$ cat src/rtl/tx_timer_pkg.sv
// tx_timer_pkg: shared state type and default sizing for the TX bit/word/frame timer
package tx_timer_pkg;
  typedef enum logic {IDLE, RUN} tx_timer_state_t;
  localparam int DEF_DIV_W = 8;
  localparam int DEF_BITS_PER_WORD = 8;
  localparam int DEF_WORD_W = 11;
endpackage

$ cat src/rtl/tx_clk_div.sv
// tx_clk_div: loadable modulo-N divider (clk, n_rst, clr, load, en, div -> tc); div of 0 loads as 1
module tx_clk_div #(
  parameter int W = 8
) (
  input  logic         clk,
  input  logic         n_rst,
  input  logic         clr,
  input  logic         load,
  input  logic         en,
  input  logic [W-1:0] div,
  output logic         tc
);
  logic [W-1:0] n_q, n_d, cnt_q, cnt_d;
  assign tc = cnt_q == n_q - W'(1);
  always_comb begin
    n_d = clr ? '0 : load ? (div == '0 ? W'(1) : div) : n_q;
    cnt_d = (clr | load) ? '0 : en ? (tc ? '0 : cnt_q + W'(1)) : cnt_q;
  end
  always_ff @(posedge clk or negedge n_rst)
    if (!n_rst) begin
      n_q <= '0;
      cnt_q <= '0;
    end else begin
      n_q <= n_d;
      cnt_q <= cnt_d;
    end
endmodule

$ cat src/rtl/tx_timer_param.sv
// tx_timer_param: bit/word/frame strobe generator for the Ethernet TX serializer
// in: clk, n_rst, start, clear, pause, clks_per_bit, words_per_frame
// out: busy, shift_en, word_done, frame_done, bit_idx, word_cnt (+ parity_slot with TX_TIMER_PARITY_EN)
module tx_timer_param import tx_timer_pkg::*; #(
  parameter int DIV_W = DEF_DIV_W,
  parameter int BITS_PER_WORD = DEF_BITS_PER_WORD,
  parameter int WORD_W = DEF_WORD_W,
`ifdef TX_TIMER_PARITY_EN
  localparam int SLOTS = BITS_PER_WORD + 1,
`else
  localparam int SLOTS = BITS_PER_WORD,
`endif
  localparam int IW = $clog2(SLOTS)
) (
  input  logic              clk,
  input  logic              n_rst,
  input  logic              start,
  input  logic              clear,
  input  logic              pause,
  input  logic [DIV_W-1:0]  clks_per_bit,
  input  logic [WORD_W-1:0] words_per_frame,
  output logic              busy,
  output logic              shift_en,
  output logic              word_done,
  output logic              frame_done,
  output logic [IW-1:0]     bit_idx,
  output logic [WORD_W-1:0] word_cnt
`ifdef TX_TIMER_PARITY_EN
  ,output logic             parity_slot
`endif
);
  localparam logic [IW-1:0] LAST = IW'(SLOTS - 1);
  tx_timer_state_t state_q, state_d;
  logic [IW-1:0] bit_q, bit_d;
  logic [WORD_W-1:0] word_q, word_d, len_q, len_d;
  logic run, tc, last_bit;
  assign run = state_q == RUN;
  // clear masks strobes in the same cycle it is asserted
  assign shift_en = run & ~pause & ~clear & tc;
  assign last_bit = bit_q == LAST;
  assign word_done = shift_en & last_bit;
  assign frame_done = word_done & (len_q != '0) & (word_q == len_q - WORD_W'(1));
  assign busy = run;
  assign bit_idx = bit_q;
  assign word_cnt = word_q;
`ifdef TX_TIMER_PARITY_EN
  assign parity_slot = word_done;
`endif
  tx_clk_div #(.W(DIV_W)) u_div (
    .clk(clk),
    .n_rst(n_rst),
    .clr(clear | frame_done),
    .load(~run & start & ~clear),
    .en(run & ~pause),
    .div(clks_per_bit),
    .tc(tc)
  );
  always_comb begin
    state_d = state_q;
    bit_d = bit_q;
    word_d = word_q;
    len_d = len_q;
    if (clear || frame_done) begin
      state_d = IDLE;
      bit_d = '0;
      word_d = '0;
    end else if (!run) begin
      if (start) begin
        state_d = RUN;
        len_d = words_per_frame;
        bit_d = '0;
        word_d = '0;
      end
    end else if (shift_en) begin
      bit_d = last_bit ? '0 : bit_q + IW'(1);
      word_d = word_q + WORD_W'(word_done);
    end
  end
  always_ff @(posedge clk or negedge n_rst)
    if (!n_rst) begin
      state_q <= IDLE;
      bit_q <= '0;
      word_q <= '0;
      len_q <= '0;
    end else begin
      state_q <= state_d;
      bit_q <= bit_d;
      word_q <= word_d;
      len_q <= len_d;
    end
endmodule

$ cat config.mk
export PLATFORM = ihp-sg13g2
export DESIGN_NAME = tx_timer_param
export DESIGN_NICKNAME = d
export VERILOG_FILES = /design/src/rtl/tx_timer_pkg.sv /design/src/rtl/tx_clk_div.sv /design/src/rtl/tx_timer_param.sv
export SDC_FILE = /design/constraint.sdc
export NUM_CORES = 1
export LEC_CHECK = 0
export ABC_AREA = 1
export BUFFER_PORTS_ARGS = -buffer_cell sg13g2_buf_4
export CAP_MARGIN = 20
export CORE_MARGIN = 25
export CORE_UTILIZATION = 55
export CTS_CLUSTER_DIAMETER = 100
export DETAILED_ROUTE_END_ITERATION = 10
export GPL_TIMING_DRIVEN = 0
export PLACE_DENSITY = 0.79
export RECOVER_POWER = 25
export SKIP_CTS_REPAIR_TIMING = 1
export SYNTH_ARGS = -nofsm -noshare
export SYNTH_HDL_FRONTEND = slang
export SYNTH_SLANG_ARGS = --single-unit
$ cat constraint.sdc
create_clock -name clk -period 2.2 [get_ports clk]
set_input_delay 0.11 -clock clk [delete_from_list [all_inputs] [get_ports clk]]
set_output_delay 0.11 -clock clk [all_outputs]
set_load 0.01 [all_outputs]
# Word level (Yosys, flattened, before mapping)

Index checks and enable logic that the tools add are counted.

Memories: 0
Bits in latches: 0
Flip-flop bits (word level): 42
Memory bits (read-only): 0
Logic and storage cells: 55
RAM bits: 0
Input bits: 24

$mul: 0
Bitwise logic cells: 14
Shift operators: 0
Multiplexer cells: 18
$add $sub $neg: 5
Reduce and logical (&&, ||, !) cells: 8
Order comparisons: 0
Div/mod/pow operators: 0
Equality and inequality tests: 4

Operators with widths:

| kind                  | number |
|---|---|
| $mux 8                | 6 |
| $mux 11               | 4 |
| $mux 3                | 5 |
| $add 11x1->11         | 1 |
| $eq 11x11->1          | 1 |
| $reduce_bool 11->1    | 1 |
| $sub 11x1->11 const B | 1 |
| $add 8x1->8 const B   | 1 |
| $and 1x1->1           | 8 |
| $eq 8x8->1            | 1 |
| $logic_not 8->1       | 1 |
| $sub 8x1->8 const B   | 1 |
| $not 1->1             | 4 |
| $reduce_bool 2->1     | 2 |
| $add 3x1->3 const B   | 1 |
| $eq 3x3->1 const B    | 1 |
| $mux 1                | 3 |
| $ne 3x2->1 const B    | 1 |
| $reduce_and 3->1      | 1 |
| $reduce_bool 3->1     | 1 |
| $or 1x1->1            | 2 |
| $reduce_and 2->1      | 1 |
| $logic_or 1x1->1      | 1 |

# Logic depth before layout (Yosys ltp)

Gate-level depths: netlist of the first run.

Depth in word-level cells: 10
Depth in mapped cells: 22

# Hierarchy

Synthesis of the first run repeated with hierarchy kept, for this count alone.

Cell total of the unflattened synthesis: 342
Area total of the unflattened synthesis: 4652.1 µm²

By module, submodules not included:

| module         | cells each | sequential area each (µm²) | instances | area an instance (µm²) |
|---|---|---|---|---|
| tx_timer_param | 219        | 1273.7                     | 1         | 2944.8 |
| tx_clk_div     | 123        | 783.8                      | 1         | 1707.4 |

# Worst setup path after synthesis of the first run

Ideal clock, no wire load.

Path kind: register -> register
Start: register u_div.n_q[1]
End: register word_q[10], in the netlist word_cnt[10]
Setup time: 121 ps
Stages on the path, launching flop included: 18
Clock period less this slack: 1768 ps
Required time: 2079 ps
Data arrival time: 1647 ps
Path slack: 432 ps
Cell sequence: dfrbpq_1 nor2_1 xnor2_1 xnor2_1 nand2_1 nor2_1 nand2_1 nor2_1 nand4_1 nor2_1 nand2_1 nand4_1 buf_4 nand3_1 nor2b_2 nand2_1 nand2_1 nor2b_1

Longest elaborated chain between the ends: 9
Elaborated cells on any way between the ends: 14
Those cells by class: add/sub: 2; eq/ne: 2; mux: 3; bitwise: 4; reduce/logical: 3

RTL lines:

| what                                                                  | RTL line             | RTL |
|---|---|---|
| from (decl)                                                           | tx_clk_div.sv:13     | `logic [W-1:0] n_q, n_d, cnt_q, cnt_d;` |
| from (signal assigned)                                                | tx_clk_div.sv:24     | `n_q <= n_d;` |
| $sub 8x1->8 *                                                         | tx_clk_div.sv:14     | `assign tc = cnt_q == n_q - W'(1);` |
| $eq 8x8->1 *                                                          | tx_clk_div.sv:14     |  |
| $and 1x1->1 *                                                         | tx_timer_param.sv:39 | `assign shift_en = run & ~pause & ~clear & tc;` |
| parallel branches: the longest is 6 deep, another holds $add 11x1->11 | -                    |  |
| to (signal assigned)                                                  | tx_timer_param.sv:88 | `word_q <= word_d;` |
| to (decl)                                                             | tx_timer_param.sv:35 | `logic [WORD_W-1:0] word_q, word_d, len_q, len_d;` |

Mark *: on every way between the ends. The select of a mux whose other input is x is not followed.
A chain may end at the register's enable or synchronous reset.

# Final worst setup path of the first run

Start: register u_div.n_q[2]
End: register word_q[10], in the netlist word_cnt[10]

Same word-level chain as after synthesis.

==> run_results.csv, run 1 <==
group,metric,value,unit
global_route,grt_pass1_vias,2239,
sta,maxSlewHeadroom,87.6,%
drt,wl,9020,um
synth,synth-seq-cells,42,
synth,netlist_instances,327,
drt,ant_nets,0,
worst_setup_path,max_stage_delay,210,ps
floorplan,start_util,57.3,%
place,port_buffers,41,
sta,clock.fmax,0.480,GHz
hold_path,hold_class,"input pin to flip-flop",
worst_setup_path,cp-start-kind,"flip-flop",
layout,multi_input_area,2130,um2
layout,mostFrequentLayoutCells,"nand2_1, inv_1, buf_4",
sta,fin_crit_sh,94.8,%
worst_setup_path,critical-path-slowest-cell,"dfrbpq_2",
floorplan,fp.coreArea,7760,um2
global_route,overflow,0,
synth,avgSynthCellArea,13.6,um2
sta,slew_viol_final,0,
drt,drcViolationCount,0,
drt,route.vias.total,2296,
layout,syn_to_final_growth,23.5,%
floorplan,tap_cells,0,
layout,fin_area,5490,um2
sta,period_minus_slack,2080,ps
clocking,cts_tree,"built",
synth,yosysTopAreaCellShare,46.3,%
global_route,grtUsageTotal,6.39,%
floorplan,die_h,140,um
worst_setup_path,path_max_fanout,4,
synth,syn-cell-area,4450,um2
place,hpwl,7110,um
floorplan,io_pins,42,
floorplan,fp.dieW,140,um
sta,worst_slew_pin_slew,310,ps
sta,setup_viol,0,
clocking,ctsRootBufferMaster,"buf_4",
clocking,htreeDepth,3,
floorplan,num_rows,23,
worst_setup_path,crit_required,2310,ps
clocking,clkSinkCount,42,
status,status,"completed",
layout,nFillCells,380,
power,vdd_drop_max,6.46,mV
drt,dr.pass1.iters,4,
place,gp_congestion,0.500,
place,place_area,5140,um2
global_route,antenna_found_initial,0,
sta,rsz0062_at_grt,"true",
layout,n_antenna_cell,0,
worst_setup_path,arrival,2190,ps
power,power.leakage,174,nW
sta,finalHoldViolations,0,
worst_setup_path,critPathKind,"flip-flop to flip-flop",
floorplan,dieArea,19600,um2
synth,synthesis.nets,351,
worst_setup_path,critical_path_buf_inv_count,2,
layout,layout_commonest_cell,"nand2_1",
synth,yosysWarnings,1,
global_route,grt_pass1_wl,14000,um
global_route,grt_max_degree,9,
synth,seq_area_frac_synth,46.3,%
layout,drive_above_1_share,21.6,%
clocking,clkLatencyLatePin,230,ps
layout,fin_util,70.7,%
synth,ys_types,26,
drt,vias_per_cell,5.57,
clocking,numCtsBuffers,9,
power,p_per_area,308,nW/um2
sta,fin_hold_ws,45.2,ps
layout,final_nets,432,
drt,drt_iter0_drc,157,
sta,drv_fanout,0,
synth,synth.top_cells.by_area,"dfrbpq_1, nand2_1, nor2_1",
clocking,clkTransAtPathRegs,50,ps
worst_setup_path,crit_family,"simple AND/OR/NAND/NOR gates",
worst_setup_path,end_kind,"flip-flop",
worst_setup_path,path_cells,"nor3_2 > nand3_1 > nand2_1 > xnor2_1 > nand2_1 > nor2_2 > nand4_1 > buf_2 > inv_4 > nand4_1 > nor2_2 > nand3_1 > nor2b_2 > nand2_2 > nand2_2 > nor2b_1",
synth,synth_largest_area_cell,"dfrbpq_1",
layout,register_area,2070,um2
clocking,cts_max_path_buffers,2,
drt,avgRoutedWirePerCell,21.9,um
sta,fin_skew,5.60,ps
run,max-cap-violations,0,
## metrics by stage
stage          setup slack (ps)  instances  TNS (ps)  power, mW
2_1_floorplan               432        327         0       1.27
3_3_place_gp              -62.1        368     -69.8       1.34
3_5_place_dp               -237        381     -1010       1.35
4_1_cts                    -262        396     -1390       1.69
5_1_grt                   -49.1        412     -78.3       1.77
6_report                    115        412         0       1.69
## kinds of logic (layout without fill, tap and decap cells)
logic type	count (synthesis)	count (layout)	synth area share, %
AND/OR/NAND/NOR	175	175	32.5
buffers and inverters	53	138	6.94
flip-flops	42	42	46.3
AO/OA/AOI/OAI	40	40	8.49
XOR/XNOR	14	14	4.57
multiplexers	3	3	1.22
## tightest hold or removal path: stages
cell,delay [ps]
buf_4,60
nand2_1,30
o21ai_1,40
## final cells by class
class,count,area share (%)
clock buffers,9,2.38
repair buffers,71,15.2
clock inverters,6,0.595
plain buffers,3,0.397
inverters,49,5.02
multi-input cells,232,38.8
flip-flops and latches,42,37.6
## registers in the layout (all words and copies together), names as in the netlist
name         cells
word_cnt        11
len_q           11
u_div.cnt_q      8
bit_idx          3
busy             1
u_div.n_q        8
## power breakdown
| group | internal [mW] | switching, mW | total, mW |
|---|---|---|---|
| clock network | 0.159 | 0.178 | 0.337 |
| registers | 1.09 | 0.0270 | 1.12 |
| logic | 0.105 | 0.128 | 0.233 |
## worst paths after layout
check	cells past startpoint	start	slack [ps]	endpoint
worst max-delay path	16	u_div.n_q[2]	120	word_cnt[10]
worst min-delay path	3	words_per_frame[2]	50	len_q[2]
worst max register to register	16	u_div.n_q[2]	120	word_cnt[10]
worst min register to register	2	u_div.n_q[7]	310	u_div.n_q[7]
max in group asynchronous	3	n_rst	1600	len_q[8]
min in group asynchronous	2	n_rst	220	u_div.cnt_q[1]
## routing by layer
layer / track usage (%) / routed length [um] / vias to the layer above
Metal5: 0 / 13 / -
Metal4: 0 / 306 / 4
Metal3: 10.1 / 3950 / 59
Metal2: 16.2 / 4740 / 991
Metal1: - / - / 1242
## cells in the mapped netlist, drive strengths merged
master   n
a21o     1
a21oi   13
a221oi   2
and2     1
and3     2
buf      4
dfrbpq  42
inv     49
mux2     3
nand2   76
nand2b   5
nand3   19
nand4    9
nor2    45
nor2b    7
nor3     9
nor4     2
o21ai   24
xnor2   12
xor2     2
No activity file was read; power rests on OpenSTA's default activity.
==> run 2, diff against run 1 <==
- SETUP_SLACK_MARGIN: unset -> 0.3
==> run 2 against run 1 <==
Clock power barely moved. Design area rose by 11%. First-iteration DRC count rose by 43%. Core utilization rose by 7.6 points. Total power rose by 4.1%. Critical path depth rose by 8. Wire length rose by 13%. Non-clock buffer count rose by 24. Die area did not move. Critical path type unchanged. Critical endpoint is now u_div.cnt_q[6]. Largest cell class unchanged.
==> run_results.csv, run 2 (synthesis gave the netlist of run 1 again) <==
group,metric,value,unit
status,status,"completed",
drt,wl_metal4,560,um
global_route,overflow,0,
global_route,use_metal3,10.1,%
sta,fin_crit_sh,97.2,%
drt,vias_per_cell,5.75,
sta,setup_tns,0,ps
worst_setup_path,path_common_cell,"nand2_1",
floorplan,num_rows,23,
worst_setup_path,crit_family,"simple AND/OR/NAND/NOR gates",
floorplan,tap_cells,0,
hold_path,hold_class,"input pin to flip-flop",
sta,finalHoldViolations,0,
layout,drive_above_1_share,28.2,%
sta,drv_fanout,0,
clocking,clkLatencyLatePin,230,ps
layout,syn_to_final_growth,36.7,%
floorplan,fp.coreArea,7760,um2
power,power.leakage,159,nW
global_route,grt_pass1_vias,2239,
sta,maxSlewHeadroom,87.3,%
global_route,grt_pass1_wl,14000,um
layout,mostFrequentLayoutCells,"nand2_1, buf_4, inv_1",
drt,route.vias.total,2508,
power,p_per_area,290,nW/um2
drt,wl,10200,um
sta,period_minus_slack,2140,ps
drt,drt_iter0_drc,225,
global_route,grt_max_degree,9,
clocking,cts_tree,"built",
sta,setup_viol,0,
place,hpwl,7110,um
worst_setup_path,cp-start-kind,"flip-flop",
clocking,cts_max_path_buffers,2,
run,max-cap-violations,0,
place,place_area,5140,um2
floorplan,io_pins,42,
layout,final_nets,456,
place,port_buffers,41,
worst_setup_path,critical-path-slowest-cell,"dfrbpq_2",
worst_setup_path,critPathKind,"flip-flop to flip-flop",
worst_setup_path,end_kind,"flip-flop",
layout,n_antenna_cell,0,
worst_setup_path,critical_path_buf_inv_count,5,
floorplan,start_util,57.3,%
power,total_power,1.76,mW
clocking,htreeDepth,3,
global_route,use_metal4,0,%
global_route,antenna_found_initial,0,
sta,rsz0062_at_grt,"true",
worst_setup_path,path_max_fanout,7,
sta,fin_skew,7.11,ps
worst_setup_path,crit_required,2310,ps
floorplan,die_h,140,um
worst_setup_path,path_cells,"nor2_2 > nand4_1 > buf_4 > nor2_1 > nand2_1 > nand2_1 > nand2_1 > nand2_1 > nand2_1 > nor2_1 > nand3_1 > nor2_1 > nand2_2 > buf_1 > nand2_2 > nor2_2 > nand2_2 > buf_8 > inv_8 > nor2_2 > inv_2 > nor2_2 > xnor2_1 > nor2_1",
floorplan,dieArea,19600,um2
layout,layout_commonest_cell,"nand2_1",
global_route,top_usage_layer,"Metal2",
worst_setup_path,ff2ff_setup_slack,60,ps
drt,dr_wl_metal3,4290,um
power,vdd_drop_max,1.66,mV
global_route,grtUsageTotal,6.39,%
drt,dr.pass1.iters,6,
clocking,clkTransAtPathRegs,40,ps
clocking,clkSinkCount,42,
sta,clock.fmax,0.468,GHz
global_route,grt_use_metal2,16.2,%
worst_setup_path,max_stage_delay,200,ps
worst_setup_path,arrival,2240,ps
drt,drcViolationCount,0,
drt,metal2_length,5330,um
place,gp_congestion,0.500,
clocking,numCtsBuffers,9,
drt,avgRoutedWirePerCell,23.4,um
drt,ant_nets,0,
clocking,ctsRootBufferMaster,"buf_4",
floorplan,fp.dieW,140,um
layout,fin_area,6080,um2
sta,slew_viol_final,0,
sta,worst_slew_pin_slew,317,ps
==> run 2: cell count changes in the layout (fill, tap and decap cells not counted), moves of 4 or more <==
cell     change
buf_8        +9
nor3_1       -4
buf_1       +14
inv_1        -5
nand2_1      -9
nor3_2       +4
nand2_2      +9
buf_16       +4
==> run 2: worst paths after layout <==
path,to,depth (start not counted),startpoint
min reg2reg,u_div.n_q[7],2,u_div.n_q[7]
max,u_div.cnt_q[6],24,len_q[0]
max in group asynchronous,len_q[9],3,n_rst
min in group asynchronous,u_div.cnt_q[1],2,n_rst
max reg2reg,u_div.cnt_q[6],24,len_q[0]
min,len_q[2],3,words_per_frame[2]
==> run 2: tightest hold or removal path, stage by stage <==
cell     delay (ps)
buf_4            60
nand2_1          40
o21ai_1          40
==> run 2: metrics by stage <==
stage	setup slack, ps	hold WS (ps)	std cells	utilization [%]
2_1_floorplan	432	207	327	-
5_1_grt	-153	16.4	436	78.3
6_report	62.3	44.2	436	78.3
3_3_place_gp	-62.1	275	368	65.0
3_5_place_dp	-237	278	381	66.2
4_1_cts	-262	31.3	396	68.3
==> run 2: layout make-up <==
| class | instances | area (um2) |
|---|---|---|
| clock buffer | 9 | 131 |
| inverter | 49 | 310 |
| timing repair buffer | 94 | 1240 |
| sequential | 42 | 2070 |
| multi-input combinational | 232 | 2220 |
| fill | 309 | 1680 |
| buffer | 4 | 74.4 |
| clock inverter | 6 | 32.7 |
==> run 2: power breakdown <==
group          switching (mW)  internal, mW  total [mW]
Sequential             0.0281          1.09        1.12
Clock                   0.181         0.159       0.340
Combinational           0.152         0.146       0.299
Total                   0.362          1.40        1.76
==> run 2: routing by layer <==
layer,up-vias,share of wire (%)
Metal2,1137,52
Metal5,-,0
Metal3,81,42
Metal1,1290,-
Metal4,0,5.5
==> run 3, diff against run 2 <==
- SYNTH_HIERARCHICAL: unset -> 1
==> run 3 against run 2 <==
Global-route usage is 0.29 points higher. Critical path type unchanged. The run now ends with negative setup slack unresolved. Clock power is 2% higher. Total power is 3.6% lower. Die area is 3.0% higher. Sequential power hardly changed. Critical path depth is 8 higher. Largest power group unchanged. Largest cell class unchanged. Clock skew is 2.0 ps lower. Clock-buffer cell count stayed put.
==> run_results.csv, run 3 <==
group,metric,value,unit
global_route,overflow,0,
worst_setup_path,cp-start-kind,"flip-flop",
sta,setup_tns,-11370,ps
synth,synth.area.mux_share,0,%
layout,final_nets,474,
worst_setup_path,path_common_cell,"nand2_2",
power,total_power,1.70,mW
run,max-cap-violations,0,
layout,fin_area,6040,um2
place,pre_cts_ws,-742,ps
drt,drcViolationCount,0,
global_route,grtUsageTotal,6.68,%
status,status,"finished, violations left",
sta,clock.fmax,0.360,GHz
floorplan,num_rows,23,
synth,synth.top_cells.by_area,"dfrbpq_1, nand2_1, xnor2_1",
place,place_area,5410,um2
clocking,ctsRootBufferMaster,"buf_4",
synth,ys_types,24,
power,p_per_area,281,nW/um2
clocking,htreeDepth,3,
layout,nFillCells,369,
global_route,grt_max_degree,9,
synth,yosysWarnings,4,
power,power.leakage,155,nW
sta,fin_crit_sh,126,%
worst_setup_path,max_stage_delay,200,ps
global_route,use_metal3,9.85,%
clocking,cts_max_path_buffers,2,
synth,yosysTopAreaCellShare,44.2,%
sta,fin_hold_ws,34.9,ps
global_route,top_usage_layer,"Metal2",
worst_setup_path,path_max_fanout,4,
clocking,cts_tree,"built",
sta,maxSlewHeadroom,90.4,%
place,hpwl,7530,um
synth,synth-compound-area-share,9.09,%
sta,slew_viol_final,0,
floorplan,die_h,142,um
drt,drt_iter0_drc,194,
drt,ant_nets,0,
sta,worst_slew_pin_slew,241,ps
synth,synth_largest_area_cell,"dfrbpq_1",
synth,seq_area_frac_synth,44.2,%
synth,synth_flop_cell,"dfrbpq_1",
worst_setup_path,critical-path-slowest-cell,"dfrbpq_2",
drt,avgRoutedWirePerCell,22.2,um
power,vdd_drop_max,3.12,mV
worst_setup_path,critPathKind,"flip-flop to flip-flop",
drt,dr.pass1.iters,4,
drt,route.vias.total,2585,
layout,drive_above_1_share,25.6,%
synth,synth-seq-cells,42,
layout,n_antenna_cell,0,
synth,netlist_instances,342,
clocking,clkLatencyLatePin,240,ps
sta,fin_skew,5.16,ps
synth,synth_xor_xnor_area_share,8.11,%
worst_setup_path,end_kind,"flip-flop",
synth,synthesis.nets,366,
synth,synthTopCellsByCount,"nand2_1, dfrbpq_1, inv_1, nor2_1, a21oi_1",
global_route,grt_use_metal2,17.8,%
place,port_buffers,41,
layout,multi_input_area,2430,um2
worst_setup_path,crit_required,2310,ps
sta,finalHoldViolations,0,
global_route,grt_pass1_vias,2347,
synth,yosys.area_share.simple,32.6,%
place,gp_congestion,0.483,
layout,layout_commonest_cell,"nand2_1",
floorplan,fp.coreArea,7930,um2
sta,drv_fanout,0,
sta,setup_viol,32,
hold_path,hold_class,"input pin to flip-flop",
floorplan,dieArea,20200,um2
floorplan,io_pins,42,
clocking,numCtsBuffers,9,
floorplan,tap_cells,0,
layout,register_area,2060,um2
global_route,use_metal4,0,%
drt,vias_per_cell,5.69,
global_route,grt_pass1_wl,15000,um
clocking,clkTransAtPathRegs,40,ps
sta,period_minus_slack,2780,ps
synth,yosysMostFrequentCell,"nand2_1",
global_route,antenna_found_initial,0,
layout,mostFrequentLayoutCells,"nand2_1, buf_4, buf_1",
floorplan,start_util,58.7,%
synth,synth_comb_area_leader,"simple AND/OR/NAND/NOR gates",
worst_setup_path,arrival,2890,ps
synth,avgSynthCellArea,13.6,um2
status,violations,"negative setup slack",
sta,setup_ws,-575,ps
sta,rsz0062_at_grt,"true",
layout,syn_to_final_growth,29.9,%
synth,syn-cell-area,4650,um2
clocking,clkSinkCount,42,
drt,wl,10100,um
floorplan,fp.dieW,142,um
[run 3: cell count changes in the layout (fill, tap and decap cells not counted), moves of 5 or more]
cell	previous run	this run
a21oi_1	11	27
buf_1	41	48
inv_1	47	42
nand2_1	58	64
nand2_2	18	27
o21ai_1	24	18
xnor2_1	12	21
[run 3: worst paths after layout]
kind / cells after the start / endpoint / from / slack, ps
setup / recovery: 32 / u_div/cnt_q[2] / u_div/n_q[1] / -580
max in group asynchronous: 3 / u_div/cnt_q[6] / n_rst / 1560
hold reg to reg: 2 / word_cnt[6] / word_cnt[6] / 310
setup reg to reg: 32 / u_div/cnt_q[2] / u_div/n_q[1] / -580
min in group asynchronous: 2 / len_q[9] / n_rst / 310
hold / removal: 3 / u_div/n_q[3] / clks_per_bit[3] / 30
[run 3: layer usage]
metal | vias up | wire, um
Metal4 | 0 | 322
Metal5 | - | 0
Metal3 | 56 | 4060
Metal1 | 1355 | -
Metal2 | 1174 | 5680
[run 3: worst max-delay path: cells and delay by family, from the launching register on]
| kind | cells | cell delay (ps) |
|---|---|---|
| compound gates | 2 | 200 |
| xor+xnor | 1 | 70 |
| buf+inv | 6 | 330 |
| flops | 1 | 200 |
| simple gates | 23 | 1850 |
[run 3: logic make-up (layout without fill, tap and decap cells)]
| logic type | count (synthesis) | in the layout |
|---|---|---|
| AND/OR/NAND/NOR | 182 | 182 |
| AO/OA/AOI/OAI | 46 | 46 |
| buffers and inverters | 46 | 158 |
| flip-flops | 42 | 42 |
| XOR/XNOR | 26 | 26 |
[run 3: power breakdown]
part           internal [mW]  switching (mW)
sequential              1.08          0.0217
combinational          0.108           0.140
clock                  0.159           0.189
total                   1.35           0.351
[run 3: metrics by stage]
stage / cells / util (%)
detailed placement: 398 / 68.3
global placement: 383 / 66.9
global route: 454 / 76.2
finish: 454 / 76.2
floorplan: 342 / -
CTS: 413 / 70.3
[run 3: cell type report]
class	count	share of cell area, %
Clock buffer	9	2.16
Inverter	42	4.08
Timing Repair Buffer	97	18.1
Multi-Input combinational cell	254	40.3
Buffer	4	0.751
Clock inverter	6	0.540
Sequential cell	42	34.1
